<file path="config.mk">
export PLATFORM = asap7
export DESIGN_NAME = regfile_sb_flat
export DESIGN_NICKNAME = d
export VERILOG_FILES = /design/src/rtl/regfile_pkg.sv /design/src/rtl/regfile_sb_if.sv /design/src/rtl/regfile_scoreboard.sv /design/src/rtl/regfile_sb.sv /design/src/flat_wrapper.sv
export SDC_FILE = /design/constraint.sdc
export NUM_CORES = 1
export LEC_CHECK = 0
export BUFFER_PORTS_ARGS = -buffer_cell BUFx2_ASAP7_75t_R
export CAP_MARGIN = 20
export CORE_UTILIZATION = 40
export CORNER = TC
export CTS_BUF_LIST = BUFx8_ASAP7_75t_R
export DETAILED_ROUTE_END_ITERATION = 7
export PLACE_DENSITY = 0.68
export SYNTH_ARGS = -nofsm -noshare
export SYNTH_HDL_FRONTEND = slang
export SYNTH_SLANG_ARGS = --single-unit
export TNS_END_PERCENT = 20
</file>
<file path="constraint.sdc">
# times in ps, capacitances in fF
create_clock -name clk -period 4170 [get_ports clk]
set_clock_uncertainty 15 [all_clocks]
set_input_delay 417 -clock clk [delete_from_list [all_inputs] [get_ports clk]]
set_output_delay 417 -clock clk [all_outputs]
set_load 5 [all_outputs]
</file>
<file path="src/rtl/regfile_pkg.sv">
// Shared definitions for the register file with a pending-write scoreboard.
// Holds the default geometry, the default counter type and the index of the
// hardwired zero register. Imported by the interface, the scoreboard and
// the top level.
package regfile_pkg;

  localparam int DEF_DATA_W = 32;
  localparam int DEF_ADDR_W = 4;
  localparam int DEF_CNT_W  = 2;

  // Pending-write counter at the default width.
  typedef logic [DEF_CNT_W-1:0] cnt_t;

  // Register that reads as zero when the zero-register option is on.
  localparam int ZERO_IDX = 0;

endpackage

</file>
<file path="src/rtl/regfile_sb_if.sv">
// Bus between the decode/write-back logic and the register file.
// Carries:
//   wr_en/wr_addr/wr_data   write-back port
//   rsv_en/rsv_addr         reservation of a destination register
//   rd_addr1/rd_addr2       read indices
//   rd_data1/rd_data2       combinational read data
//   busy1/busy2/hazard      pending-write status of the read registers
//   ovf_err                 sticky reservation-overflow flag
// master: the pipeline driving the register file; slave: the register file.
interface regfile_sb_if
  import regfile_pkg::*;
#(
  parameter int DATA_W = DEF_DATA_W,
  parameter int ADDR_W = DEF_ADDR_W
);

  logic              wr_en;
  logic [ADDR_W-1:0] wr_addr;
  logic [DATA_W-1:0] wr_data;
  logic              rsv_en;
  logic [ADDR_W-1:0] rsv_addr;
  logic [ADDR_W-1:0] rd_addr1;
  logic [ADDR_W-1:0] rd_addr2;
  logic [DATA_W-1:0] rd_data1;
  logic [DATA_W-1:0] rd_data2;
  logic              busy1;
  logic              busy2;
  logic              hazard;
  logic              ovf_err;

  modport master (
    output wr_en, wr_addr, wr_data, rsv_en, rsv_addr, rd_addr1, rd_addr2,
    input  rd_data1, rd_data2, busy1, busy2, hazard, ovf_err
  );

  modport slave (
    input  wr_en, wr_addr, wr_data, rsv_en, rsv_addr, rd_addr1, rd_addr2,
    output rd_data1, rd_data2, busy1, busy2, hazard, ovf_err
  );

endinterface

</file>
<file path="src/rtl/regfile_scoreboard.sv">
// Per-register pending-write counters.
// A reservation increments the counter of rsv_addr, a write-back decrements
// the counter of wr_addr (never below zero). A reservation that finds its
// counter saturated is dropped and raises the sticky ovf_err.
// Ports:
//   clk, reset           clock, asynchronous active-high reset
//   rsv_en, rsv_addr     reservation strobe and index
//   wr_en, wr_addr       write-back strobe and index
//   rd_addr1, rd_addr2   indices whose busy status is reported
//   busy1, busy2         combinational busy status of the read indices
//   ovf_err              sticky overflow flag
module regfile_scoreboard
  import regfile_pkg::*;
#(
  parameter int ADDR_W   = DEF_ADDR_W,
  parameter int CNT_W    = DEF_CNT_W,
  parameter int ZERO_REG = 1,
  parameter int BYPASS   = 1
) (
  input  logic              clk,
  input  logic              reset,
  input  logic              rsv_en,
  input  logic [ADDR_W-1:0] rsv_addr,
  input  logic              wr_en,
  input  logic [ADDR_W-1:0] wr_addr,
  input  logic [ADDR_W-1:0] rd_addr1,
  input  logic [ADDR_W-1:0] rd_addr2,
  output logic              busy1,
  output logic              busy2,
  output logic              ovf_err
);

  localparam int DEPTH = 1 << ADDR_W;
  localparam logic [CNT_W-1:0] CNT_MAX = '1;

  logic [CNT_W-1:0] cnt_q [DEPTH];
  logic [CNT_W-1:0] cnt_d [DEPTH];
  logic             ovf_err_q;
  logic             ovf_err_d;

  always_comb begin
    logic zero_slot;
    logic rsv_sel;
    logic wr_sel;
    ovf_err_d = ovf_err_q;
    zero_slot = 1'b0;
    rsv_sel   = 1'b0;
    wr_sel    = 1'b0;
    for (int a = 0; a < DEPTH; a++) begin
      zero_slot = (ZERO_REG != 0) && (a == ZERO_IDX);
      rsv_sel   = rsv_en && (rsv_addr == ADDR_W'(a)) && !zero_slot;
      wr_sel    = wr_en && (wr_addr == ADDR_W'(a));
      cnt_d[a]  = cnt_q[a];
      if (rsv_sel && (cnt_q[a] == CNT_MAX)) begin
        // Reservation is lost; a write-back in the same cycle still retires
        // one of the outstanding operations.
        ovf_err_d = 1'b1;
        if (wr_sel) cnt_d[a] = cnt_q[a] - 1'b1;
      end else if (rsv_sel && wr_sel) begin
        // New reservation replaces the retiring one: net count unchanged,
        // including the case of a plain write to an idle register.
        cnt_d[a] = cnt_q[a];
      end else if (rsv_sel) begin
        cnt_d[a] = cnt_q[a] + 1'b1;
      end else if (wr_sel && (cnt_q[a] != '0)) begin
        cnt_d[a] = cnt_q[a] - 1'b1;
      end
      if (zero_slot) cnt_d[a] = '0;
    end
  end

  always_ff @(posedge clk or posedge reset) begin
    if (reset) begin
      for (int a = 0; a < DEPTH; a++) cnt_q[a] <= '0;
      ovf_err_q <= 1'b0;
    end else begin
      cnt_q     <= cnt_d;
      ovf_err_q <= ovf_err_d;
    end
  end

  // A write-back retiring the last pending operation clears busy in the
  // same cycle when bypassing; reservations only show up after the edge.
  function automatic logic busy_of(input logic [CNT_W-1:0] cnt,
                                   input logic [ADDR_W-1:0] ra);
    logic rel;
    rel = (BYPASS != 0) && wr_en && (wr_addr == ra) && (cnt != '0);
    return (cnt - CNT_W'(rel)) != '0;
  endfunction

  assign busy1   = busy_of(cnt_q[rd_addr1], rd_addr1);
  assign busy2   = busy_of(cnt_q[rd_addr2], rd_addr2);
  assign ovf_err = ovf_err_q;

endmodule

</file>
<file path="src/rtl/regfile_sb.sv">
// Multi-port register file with write-to-read bypass, optional hardwired
// zero register and a pending-write scoreboard for hazard detection.
// Ports:
//   clk     clock, all state updates on the rising edge
//   reset   asynchronous active-high reset: registers, counters, ovf_err
//   bus     regfile_sb_if slave: write-back, reservation, two read ports,
//           busy/hazard status and the sticky overflow flag
module regfile_sb
  import regfile_pkg::*;
#(
  parameter int DATA_W   = DEF_DATA_W,
  parameter int ADDR_W   = DEF_ADDR_W,
  parameter int ZERO_REG = 1,
  parameter int BYPASS   = 1,
  parameter int CNT_W    = DEF_CNT_W
) (
  input logic         clk,
  input logic         reset,
  regfile_sb_if.slave bus
);

  localparam int DEPTH = 1 << ADDR_W;

  logic [DATA_W-1:0] regs_q [DEPTH];
  logic [DATA_W-1:0] regs_d [DEPTH];

  function automatic logic is_zero(input logic [ADDR_W-1:0] a);
    return (ZERO_REG != 0) && (a == ADDR_W'(ZERO_IDX));
  endfunction

  always_comb begin
    regs_d = regs_q;
    if (bus.wr_en && !is_zero(bus.wr_addr)) regs_d[bus.wr_addr] = bus.wr_data;
  end

  always_ff @(posedge clk or posedge reset) begin
    if (reset) begin
      for (int a = 0; a < DEPTH; a++) regs_q[a] <= '0;
    end else begin
      regs_q <= regs_d;
    end
  end

  // Zero register wins over the bypass so a dropped write never leaks out.
  function automatic logic [DATA_W-1:0] rd_mux(input logic [ADDR_W-1:0] ra,
                                               input logic [DATA_W-1:0] stored,
                                               input logic              we,
                                               input logic [ADDR_W-1:0] wa,
                                               input logic [DATA_W-1:0] wd);
    if (is_zero(ra)) return '0;
    if ((BYPASS != 0) && we && (wa == ra)) return wd;
    return stored;
  endfunction

  assign bus.rd_data1 = rd_mux(bus.rd_addr1, regs_q[bus.rd_addr1],
                               bus.wr_en, bus.wr_addr, bus.wr_data);
  assign bus.rd_data2 = rd_mux(bus.rd_addr2, regs_q[bus.rd_addr2],
                               bus.wr_en, bus.wr_addr, bus.wr_data);

  regfile_scoreboard #(
    .ADDR_W   (ADDR_W),
    .CNT_W    (CNT_W),
    .ZERO_REG (ZERO_REG),
    .BYPASS   (BYPASS)
  ) u_scoreboard (
    .clk      (clk),
    .reset    (reset),
    .rsv_en   (bus.rsv_en),
    .rsv_addr (bus.rsv_addr),
    .wr_en    (bus.wr_en),
    .wr_addr  (bus.wr_addr),
    .rd_addr1 (bus.rd_addr1),
    .rd_addr2 (bus.rd_addr2),
    .busy1    (bus.busy1),
    .busy2    (bus.busy2),
    .ovf_err  (bus.ovf_err)
  );

  assign bus.hazard = bus.busy1 | bus.busy2;

endmodule

</file>
<file path="src/flat_wrapper.sv">
// flat-port wrapper written by rule: the top's interface ports become plain ports
module regfile_sb_flat import regfile_pkg::*;
#(
  parameter int DATA_W   = DEF_DATA_W,
  parameter int ADDR_W   = DEF_ADDR_W,
  parameter int ZERO_REG = 1,
  parameter int BYPASS   = 1,
  parameter int CNT_W    = DEF_CNT_W
)
  (clk, reset, bus_wr_en, bus_wr_addr, bus_wr_data, bus_rsv_en, bus_rsv_addr, bus_rd_addr1, bus_rd_addr2, bus_rd_data1, bus_rd_data2, bus_busy1, bus_busy2, bus_hazard, bus_ovf_err);
  regfile_sb_if #(.DATA_W(DATA_W), .ADDR_W(ADDR_W)) bus_i ();
  input logic clk;
  input logic reset;
  input wire logic [$bits(bus_i.wr_en)-1:0] bus_wr_en;
  input wire logic [$bits(bus_i.wr_addr)-1:0] bus_wr_addr;
  input wire logic [$bits(bus_i.wr_data)-1:0] bus_wr_data;
  input wire logic [$bits(bus_i.rsv_en)-1:0] bus_rsv_en;
  input wire logic [$bits(bus_i.rsv_addr)-1:0] bus_rsv_addr;
  input wire logic [$bits(bus_i.rd_addr1)-1:0] bus_rd_addr1;
  input wire logic [$bits(bus_i.rd_addr2)-1:0] bus_rd_addr2;
  output wire logic [$bits(bus_i.rd_data1)-1:0] bus_rd_data1;
  output wire logic [$bits(bus_i.rd_data2)-1:0] bus_rd_data2;
  output wire logic [$bits(bus_i.busy1)-1:0] bus_busy1;
  output wire logic [$bits(bus_i.busy2)-1:0] bus_busy2;
  output wire logic [$bits(bus_i.hazard)-1:0] bus_hazard;
  output wire logic [$bits(bus_i.ovf_err)-1:0] bus_ovf_err;
  assign bus_i.wr_en = bus_wr_en;
  assign bus_i.wr_addr = bus_wr_addr;
  assign bus_i.wr_data = bus_wr_data;
  assign bus_i.rsv_en = bus_rsv_en;
  assign bus_i.rsv_addr = bus_rsv_addr;
  assign bus_i.rd_addr1 = bus_rd_addr1;
  assign bus_i.rd_addr2 = bus_rd_addr2;
  assign bus_rd_data1 = bus_i.rd_data1;
  assign bus_rd_data2 = bus_i.rd_data2;
  assign bus_busy1 = bus_i.busy1;
  assign bus_busy2 = bus_i.busy2;
  assign bus_hazard = bus_i.hazard;
  assign bus_ovf_err = bus_i.ovf_err;
  regfile_sb #(.DATA_W(DATA_W), .ADDR_W(ADDR_W), .ZERO_REG(ZERO_REG), .BYPASS(BYPASS), .CNT_W(CNT_W)) u_core (.clk(clk), .reset(reset), .bus(bus_i));
endmodule
</file>
==> results.yml, run 1 <==
detailed_routing:
  drt_wl_total_um: 14830
  drt_iter0_markers: 1175
  wl_per_cell_um: 3.194
  antenna_left: 0
  drcViolationCount: 0
  vias: 40473
  drt_pass1_iterations: 6
  drt-vias-per-instance: 8.719
die:
  rows: 130
  die_area_mm2: 0.001401
  die_h_um: 37.43
  start_util_pct: 40.44
  pin_count: 120
  core_area_mm2: 0.001241
  die_x_um: 37.43
sta:
  final-setup-viol-count: 0
  rsz0062_at_grt: "false"
  finalCritPeriodShare_pct: 35.12
  hold_viol_final: 0
  timing.hold.ws_ps: 55.20
  fin_ws_ps: 2706
  tightestPinTransition_ps: 289.6
  post-route-min-period_ps: 1464
  max_freq_mhz: 682.8
  setup_tns_ps: 0
  max_slew_margin_pct: 9.505
  maxSlewViolCount: 0
cells_and_area:
  fill_cells: 6349
  multiInputGateArea_um2: 263.6
  final_nets: 4326
  area_growth_pct: 6.214
  n_antenna_cell: 0
  final_cell_count_no_fill: 4642
  seqCellArea_um2: 193.7
  drive_gt1_share_pct: 33.60
worst_setup_path:
  slowest_stage: "AND2x2"
  crit_buf_inv: 4
  cp-start-kind: "primary input"
  criticalPathCategory: "primary input to output pin"
  crit_chain: "BUFx8 -> BUFx3 -> BUFx6f -> AND2x2 -> AO221x1 -> OA211x2 -> OR3x1 -> OA211x2 -> BUFx2"
  cp_slowest_stage_delay_ps: 118
  critPathArrivalTime_ps: 1032
  crit_top_cell: "OA211x2"
  cp_max_fo: 103
  rrSetupSlack_ps: 3912
  cp-end-kind: "output pin"
  crit_required_ps: 3738
  cp_top_family: "buffers and inverters"
yosys:
  yosysWarnings: 1
  ys.flop_type: "DFFASRHQNx1"
  yosysUniqueCellTypes: 35
  synth_comb_area_leader: "compound AO/OA/AOI/OAI gates"
  synthSimpleGateAreaFrac_pct: 21.16
  syn_inst: 3898
  synth_common_cells: "NAND2x1, DFFASRHQNx1, OA21x2"
  synth_seq_cells: 511
  synth_area_um2: 502.1
  synth_top_area_cell: "DFFASRHQNx1"
  synthArstFlopShare_pct: 100.0
  synth_xor_area_share_pct: 0.2555
  synth_compound_area_share_pct: 31.10
  synth_area_leaders: "DFFASRHQNx1, OA211x2, OA21x2"
  ys_seq_area_share_pct: 38.58
  postSynthAreaPerCell_um2: 0.1288
  netlist.area_leader.share_pct: 38.58
  synth_most_common_cell: "NAND2x1"
  synthAdderAreaFrac_pct: 0
clock_tree:
  htreeDepth: 3
  cts_setup_buffers: 0
  cts.path.max_buffers: 3
  hold_buffers: 0
  clkTransAtPathRegs_ps: 15
  cts-buffers-inserted: 68
  cts_resized: 0
  cts_tree: "built"
  root_buffer: "BUFx8"
  clk_latency_ps: 93
  clock-sinks: 511
power_and_ir_drop:
  power_leakage_nw: 364.4
  vdd_ir_drop_max_v: 0.0002632
  powerDensity_mw_per_mm2: 920.0
  total_power_mw: 0.4906
status:
  run_status: "finished clean"
job:
  maxCapViolCount: 0
grt:
  grt-ovfl-total: 0
  grt_usage_pct: 12.31
  grt_max_degree: 107
  first_global_vias: 33751
  grt_pass1_wl_um: 21210
placement:
  dp_slack_ps: 2740
  gp_congestion: 0.5800
  hpwl_um: 7970
  portBuffers: 119
  dp.cells: 4530
min_path:
  hp-class: "register to register"
-- layout make-up --
| cell class | count | share of cell area, % |
|---|---|---|
| flip-flops and latches | 511 | 36.32 |
| multi-input cells | 2690 | 49.44 |
| repair buffers | 176 | 2.734 |
| clock inverters | 35 | 0.3855 |
| inverters | 316 | 2.619 |
| well taps | 326 | 1.783 |
| clock buffers | 77 | 2.526 |
| tie cells | 511 | 4.191 |
-- worst paths after layout --
kind                                                      endpoint                                      from  cells after the start
min in group asynchronous           u_core.regs_q[138]$_DFFE_PP0P_                                     reset                      2
hold reg to reg                     u_core.regs_q[385]$_DFFE_PP0P_            u_core.regs_q[385]$_DFFE_PP0P_                      2
max in group asynchronous           u_core.regs_q[156]$_DFFE_PP0P_                                     reset                      4
setup reg to reg           u_core.u_scoreboard.ovf_err$_DFFE_PP0P_  u_core.u_scoreboard.cnt_q[8]$_DFFE_PP0P_                      4
hold / removal                      u_core.regs_q[385]$_DFFE_PP0P_            u_core.regs_q[385]$_DFFE_PP0P_                      2
setup / recovery                                   bus_rd_data2[9]                           bus_rd_addr2[1]                      9
-- power breakdown --
group          switching [mW]  internal, mW
Sequential             0.0261         0.177
Combinational          0.0782        0.0887
Clock                  0.0563        0.0643
Total                   0.161         0.330
-- flip-flops by register name, indices dropped and copies added (netlist names) --
register / cells
u_core.regs_q: 480
u_core.u_scoreboard.ovf_err: 1
u_core.u_scoreboard.cnt_q: 30
-- metal layers --
| layer | routed length, um | vias to the layer above | share of wire (%) | GRT usage [%] |
|---|---|---|---|---|
| M3 | 7311 | 3627 | 49 | 25.52 |
| M4 | 2228 | 333 | 15 | 3.264 |
| M6 | 0 | 0 | 0 | 0 |
| M5 | 347 | 2 | 2.3 | 2.178 |
| M1 | - | 13695 | - | - |
| M2 | 4941 | 22816 | 33 | 29.07 |
| M7 | 0 | - | 0 | 0 |
-- metrics by stage --
stage                     utilization (%)  cell area, um2
after floorplan                         -           524.4
after global placement              41.70           517.8
after detailed placement            41.70           517.8
after CTS                           42.95           533.3
after global routing                42.95           533.3
final                               42.95           533.3
-- cell families (layout without fill, tap and decap cells) --
group,after synthesis,in the layout
other cells,1,511
compound gates,1474,1474
buf+inv,696,604
flops,511,511
simple gates,1208,1208
xor+xnor,8,8
-- cell usage in the layout (no fill, tap or decap), types with 5 or more instances in the layout --
master / Yosys / routed
OAI21x1: 9 / 9
BUFx3: 36 / 46
DFFASRHQNx1: 511 / 511
INVx3: 1 / 8
OR4x1: 12 / 12
BUFx6f: 23 / 11
OA33x2: 5 / 5
BUFx8: 0 / 79
XOR2x2: 7 / 7
TIEHIx1: 1 / 511
AND2x2: 19 / 19
INVx2: 1 / 6
OA211x2: 475 / 475
AO21x1: 387 / 387
AND5x1: 5 / 5
NOR2x1: 193 / 193
AO221x1: 78 / 78
OR2x2: 175 / 175
AND3x1: 48 / 48
INVx1: 314 / 335
OR3x1: 178 / 178
OA22x2: 5 / 5
AOI21x1: 15 / 15
BUFx2: 310 / 115
NAND2x1: 571 / 571
OA21x2: 494 / 494
-- worst register-to-register path, delay by kind of cell (launching register included) --
family / cells / stage delay (ps)
and+or+nand+nor: 1 / 15
AOI/OAI and AO/OA: 3 / 118
DFF: 1 / 91
No activity file was read; power rests on OpenSTA's default activity.
==> run 2: changes to the inputs <==
--- a/config.mk
+++ b/config.mk
@@ -5,6 +5,7 @@
 export SDC_FILE = /design/constraint.sdc
 export NUM_CORES = 1
 export LEC_CHECK = 0
+export ABC_AREA = 1
 export BUFFER_PORTS_ARGS = -buffer_cell BUFx2_ASAP7_75t_R
 export CAP_MARGIN = 20
 export CORE_UTILIZATION = 40
==> constraint.sdc (replaced) <==
# times in ps, capacitances in fF
create_clock -name clk -period 1534 [get_ports clk]
set_clock_uncertainty 15 [all_clocks]
set_input_delay 153.4 -clock clk [delete_from_list [all_inputs] [get_ports clk]]
set_output_delay 153.4 -clock clk [all_outputs]
set_load 5 [all_outputs]
==> run 2 against run 1 <==
Worst setup slack got worse by 2000 ps. Via count decreased by 3.9%. Worst hold slack got worse by 5.7 ps. Count of clock-buffer cells in the layout increased by 13. Utilization unchanged. Critical endpoint is now bus_hazard. Largest power group unchanged.
==> results.yml, run 2 <==
status:
  run_status: "finished clean"
sta:
  max_slew_margin_pct: 3.201
  finalCritPeriodShare_pct: 55.81
  tightestPinTransition_ps: 309.8
  max_freq_mhz: 1168
  setup_tns_ps: 0
  timing.hold.ws_ps: 49.49
  hold_viol_final: 0
  fin_ws_ps: 677.9
  rsz0062_at_grt: "false"
  post-route-min-period_ps: 856.1
  maxSlewViolCount: 0
  final-setup-viol-count: 0
placement:
  dp_slack_ps: 695.7
  gp_congestion: 0.5859
  hpwl_um: 8355
  portBuffers: 119
  dp.cells: 4443
min_path:
  hp-class: "register to register"
worst_setup_path:
  crit_required_ps: 1366
  criticalPathCategory: "primary input to output pin"
  cp_top_family: "simple AND/OR/NAND/NOR gates"
  crit_chain: "BUFx3 -> BUFx6f -> NOR2x2 -> BUFx3 -> NAND2x1 -> AOI21x1 -> NOR2x1 -> OAI21x1 -> AOI21x1 -> NAND2x1 -> BUFx2"
  critPathArrivalTime_ps: 688
  cp_slowest_stage_delay_ps: 105
  slowest_stage: "NOR2x2"
  cp_max_fo: 79
  crit_buf_inv: 4
  cp-end-kind: "output pin"
  cp-start-kind: "primary input"
detailed_routing:
  drt-vias-per-instance: 8.538
  wl_per_cell_um: 3.140
  drcViolationCount: 0
  drt_iter0_markers: 921
  antenna_left: 0
  drt_wl_total_um: 14310
  vias: 38900
  drt_pass1_iterations: 4
cells_and_area:
  drive_gt1_share_pct: 10.00
  layout_common_cells: "AO21x1, DFFASRHQNx1, TIEHIx1, NOR2x1, AOI21x1"
  final_nets: 4238
  final_cell_count_no_fill: 4556
  largest_register_ff_count: 480
  n_antenna_cell: 0
  area_growth_pct: 6.326
  final_common_cell: "AO21x1"
  largest_register: "u_core.regs_q"
yosys:
  synthArstFlopShare_pct: 100.0
  synth_area_um2: 501.6
  ys_seq_area_share_pct: 38.62
  ys.flop_type: "DFFASRHQNx1"
  synth_area_leaders: "DFFASRHQNx1, AO21x1, NOR2x1"
  syn_inst: 3815
  synth_common_cells: "AO21x1, DFFASRHQNx1, NOR2x1"
  synth_seq_cells: 511
  synth_most_common_cell: "AO21x1"
  yosysWarnings: 1
  netlist.area_leader.share_pct: 38.62
  postSynthAreaPerCell_um2: 0.1315
  yosysUniqueCellTypes: 38
  synth_top_area_cell: "DFFASRHQNx1"
die:
  start_util_pct: 40.40
  die_h_um: 37.41
  die_x_um: 37.41
  core_area_mm2: 0.001241
  rows: 130
  die_area_mm2: 0.001400
  pin_count: 120
job:
  maxCapViolCount: 0
clock_tree:
  cts.path.max_buffers: 3
  cts_resized: 0
  hold_buffers: 0
  root_buffer: "BUFx8"
  clock-sinks: 511
  cts-buffers-inserted: 67
  clkTransAtPathRegs_ps: 16
  htreeDepth: 3
  clk_latency_ps: 92
  cts_setup_buffers: 0
  cts_tree: "built"
grt:
  first_global_vias: 33289
  grt_pass1_wl_um: 20740
  grt-ovfl-total: 0
  grt_max_degree: 130
  grt_usage_pct: 12.04
power_and_ir_drop:
  powerDensity_mw_per_mm2: 2603
  vdd_ir_drop_max_v: 0.0007325
  power_leakage_nw: 334.3
[run 2: cell types whose count changed after synthesis, moves of 314 or more]
cell / previous run / this run
AO21x1: 387 / 1197
OA211x2: 475 / 0
OA21x2: 494 / 37
NAND2x1: 571 / 142
AOI21x1: 15 / 348
NOR2x1: 193 / 507
[run 2: final cells by class]
cell class / instances / area [um2]
clock inverters: 23 / 1.152
fillers: 6207 / 708.2
inverters: 194 / 9.098
flip-flops and latches: 511 / 193.7
multi-input cells: 2723 / 267.4
tie cells: 511 / 22.35
clock buffers: 90 / 15.75
repair buffers: 178 / 14.35
well taps: 326 / 9.506
[run 2: path summary, 6_finish.rpt]
check | slack [ps] | to | depth (start not counted) | startpoint
worst min-delay path | 49 | u_core.u_scoreboard.cnt_q[15]$_DFFE_PP0P_ | 1 | u_core.u_scoreboard.cnt_q[15]$_DFFE_PP0P_
worst min register to register | 49 | u_core.u_scoreboard.cnt_q[15]$_DFFE_PP0P_ | 1 | u_core.u_scoreboard.cnt_q[15]$_DFFE_PP0P_
worst max register to register | 1266 | u_core.u_scoreboard.cnt_q[16]$_DFFE_PP0P_ | 7 | u_core.u_scoreboard.cnt_q[17]$_DFFE_PP0P_
min in group asynchronous | 74 | u_core.regs_q[47]$_DFFE_PP0P_ | 2 | reset
max in group asynchronous | 1151 | u_core.regs_q[101]$_DFFE_PP0P_ | 4 | reset
worst max-delay path | 678 | bus_hazard | 11 | bus_rd_addr1[1]
[run 2: logic make-up (layout without fill, tap and decap cells)]
kind of cell / count (synthesis) / count (layout) / synth area share [%]
adders and majority gates: 5 / 5 / 0.1308
and+or+nand+nor: 844 / 844 / 15.77
other: 1 / 511 / 0.008721
DFF: 511 / 511 / 38.62
xor gates and xnor gates: 23 / 23 / 0.7384
AOI/OAI and AO/OA: 1851 / 1851 / 36.67
buffers and inverters: 580 / 485 / 8.061
[run 2: per-layer routing]
metal | track usage, % | wire (um) | vias to the layer above
M7 | 0 | 0 | -
M2 | 27.20 | 4685 | 22156
M3 | 25.88 | 7291 | 3190
M5 | 2.370 | 396 | 2
M1 | - | - | 13218
M4 | 3.076 | 1930 | 334
M6 | 0 | 2 | 0
[run 2: report_power, final]
part | total, mW | switching (mW) | internal [mW]
clock network | 0.351 | 0.151 | 0.200
registers | 0.586 | 0.103 | 0.483
logic | 0.451 | 0.241 | 0.210
[run 2: stage by stage]
stage               util (%)  power (mW)  area, um2
floorplan                  -      0.9808      523.9
global placement       41.59       1.032      516.4
detailed placement     41.59       1.037      516.4
CTS                    42.95       1.383      533.3
global route           42.95       1.428      533.3
finish                 42.95       1.388      533.3
==> run 3: changes to the inputs <==
--- a/config.mk
+++ b/config.mk
@@ -5,7 +5,7 @@
 export SDC_FILE = /design/constraint.sdc
 export NUM_CORES = 1
 export LEC_CHECK = 0
-export ABC_AREA = 1
+export ABC_AREA = 0
 export BUFFER_PORTS_ARGS = -buffer_cell BUFx2_ASAP7_75t_R
 export CAP_MARGIN = 20
 export CORE_UTILIZATION = 40
==> constraint.sdc (replaced) <==
# times in ps, capacitances in fF
create_clock -name clk -period 790 [get_ports clk]
set_clock_uncertainty 15 [all_clocks]
set_input_delay 79 -clock clk [delete_from_list [all_inputs] [get_ports clk]]
set_output_delay 79 -clock clk [all_outputs]
set_load 5 [all_outputs]
==> run 3 against run 2 <==
The flow now finishes with violations (slew limit). Clock power grew 84%. Die area about the same. Sequential power grew 83%. Power rose by 87%. Cell count is 2.1% higher. Worst hold slack lost 45 ps. First-iteration DRC count up 53%.
==> results.yml, run 3 (same netlist as run 1, synthesis figures left out) <==
status:
  run_status: "complete, but fails checks"
  violations: "slew limit"
sta:
  post-route-min-period_ps: 652.0
  finalCritPeriodShare_pct: 82.53
  maxSlewViolCount: 47
  tightestPinTransition_ps: 366.8
  fin_ws_ps: 138.0
  final-setup-viol-count: 0
  max_slew_margin_pct: -14.64
  max_freq_mhz: 1534
  rsz0062_at_grt: "false"
  setup_tns_ps: 0
  hold_viol_final: 0
placement:
  portBuffers: 119
  hpwl_um: 8385
  gp_congestion: 0.5868
  dp_slack_ps: 164.5
die:
  rows: 130
  die_h_um: 37.43
  start_util_pct: 40.44
  die_area_mm2: 0.001401
  core_area_mm2: 0.001241
  die_x_um: 37.43
  pin_count: 120
worst_setup_path:
  crit_top_cell: "OA211x2"
  cp_top_family: "buffers and inverters"
  criticalPathCategory: "primary input to output pin"
  cp-end-kind: "output pin"
  crit_required_ps: 696
  reg2regPathDepth: 4
  crit_buf_inv: 4
  cp_slowest_stage_delay_ps: 92
  critPathArrivalTime_ps: 558
  crit_chain: "BUFx5 -> INVx2 -> BUFx3 -> OA211x2 -> OR3x1 -> OA211x2 -> OR3x1 -> OA211x2 -> BUFx2"
  slowest_stage: "OA211x2"
  cp-start-kind: "primary input"
  cp.depth: 9
  cp_max_fo: 86
clock_tree:
  cts_setup_buffers: 0
  clock-sinks: 511
  clkTransAtPathRegs_ps: 15
  cts-buffers-inserted: 61
  htreeDepth: 2
  cts.path.max_buffers: 3
  clk_latency_ps: 95
  root_buffer: "BUFx8"
  cts_tree: "built"
cells_and_area:
  fill_cells: 6271
  final_nets: 4333
  area_growth_pct: 6.621
  final_core_util_pct: 43.12
  n_antenna_cell: 0
  drive_gt1_share_pct: 33.95
  layout_common_cells: "NAND2x1, DFFASRHQNx1, TIEHIx1, OA21x2, OA211x2"
  largest_register: "u_core.regs_q"
  largest_register_ff_count: 480
  final_common_cell: "NAND2x1"
detailed_routing:
  wl_m4_um: 2161
  drcViolationCount: 0
  wl_per_cell_um: 3.181
  drt_iter0_markers: 1407
  drt_wl_total_um: 14790
  drt-vias-per-instance: 8.740
  antenna_left: 0
  routed-wl-m3_um: 7375
  drt_pass1_iterations: 4
  vias: 40642
  wl_m2_um: 4841
grt:
  grt_usage_pct: 12.26
  grt_max_degree: 106
  grt_pass1_wl_um: 21130
  first_global_vias: 33668
  grt-ovfl-total: 0
power_and_ir_drop:
  total_power_mw: 2.597
  powerDensity_mw_per_mm2: 4852
  vdd_ir_drop_max_v: 0.001497
  power_leakage_nw: 368.3
min_path:
  hp-class: "primary input to asynchronous set/reset pin"
job:
  maxCapViolCount: 0
-- run 3: cell count changes in the layout (fill, tap and decap cells not counted), moves of 169 or more --
cell	previous run	this run
AO21x1	1197	387
OA211x2	0	475
OA21x2	37	494
NAND2x1	142	571
AOI21x1	348	15
NOR2x1	507	193
OR2x2	1	175
OAI21x1	181	9
OR3x1	9	178
-- run 3: layout make-up --
cell class,count,area (um2),share of cell area [%]
Clock inverter,23,1.152,0.2152
Timing Repair Buffer,190,16.37,3.059
Clock buffer,83,14.52,2.713
Sequential cell,511,193.7,36.19
Tie cell,511,22.35,4.175
Tap cell,326,9.506,1.776
Multi-Input combinational cell,2690,263.6,49.25
Inverter,316,14.07,2.628
-- run 3: path summary, 6_finish.rpt --
check / from / endpoint / slack (ps)
worst max-delay path: bus_rd_addr1[0] / bus_rd_data1[21] / 138
worst min-delay path: reset / u_core.regs_q[210]$_DFFE_PP0P_ / 5
worst max register to register: u_core.u_scoreboard.cnt_q[8]$_DFFE_PP0P_ / u_core.u_scoreboard.ovf_err$_DFFE_PP0P_ / 534
worst min register to register: u_core.regs_q[403]$_DFFE_PP0P_ / u_core.regs_q[403]$_DFFE_PP0P_ / 55
max in group asynchronous: reset / u_core.u_scoreboard.cnt_q[26]$_DFFE_PP0P_ / 466
min in group clk: bus_wr_data[9] / u_core.regs_q[265]$_DFFE_PP0P_ / 19
-- run 3: worst reg2reg max path: stages, from the launching register on --
cell and delay [ps]:
DFFASRHQNx1 92, OA33x2 55, AO21x1 24, OA211x2 39, NAND2x1 15
-- run 3: power by group --
| group | internal [mW] | switching, mW | total, mW |
|---|---|---|---|
| clock | 0.359 | 0.287 | 0.646 |
| combinational | 0.468 | 0.415 | 0.883 |
| sequential | 0.932 | 0.137 | 1.07 |
-- run 3: stage by stage --
step           area, um2  cells  hold slack [ps]
4_1_cts            535.3   4650            4.213
6_report           535.3   4650            4.507
2_1_floorplan      524.4   4408            53.96
3_3_place_gp       519.6   4543            55.61
5_1_grt            535.3   4650            7.436
3_5_place_dp       519.6   4543            55.30
-- run 3: layer usage --
| metal | vias up | global-route usage [%] | part of all wire, % |
|---|---|---|---|
| M7 | - | 0 | 0 |
| M6 | 0 | 0 | 0.061 |
| M5 | 9 | 2.167 | 2.7 |
| M4 | 354 | 2.948 | 15 |
| M3 | 3694 | 26.04 | 50 |
| M2 | 22875 | 28.48 | 33 |
| M1 | 13710 | - | - |
-- run 3: timing repair --
| item | CTS | global route |
|---|---|---|
| endpoints found under the hold margin | 72 | 0 |
| hold buffers | 1 | 0 |
| resized for setup | 0 | 0 |
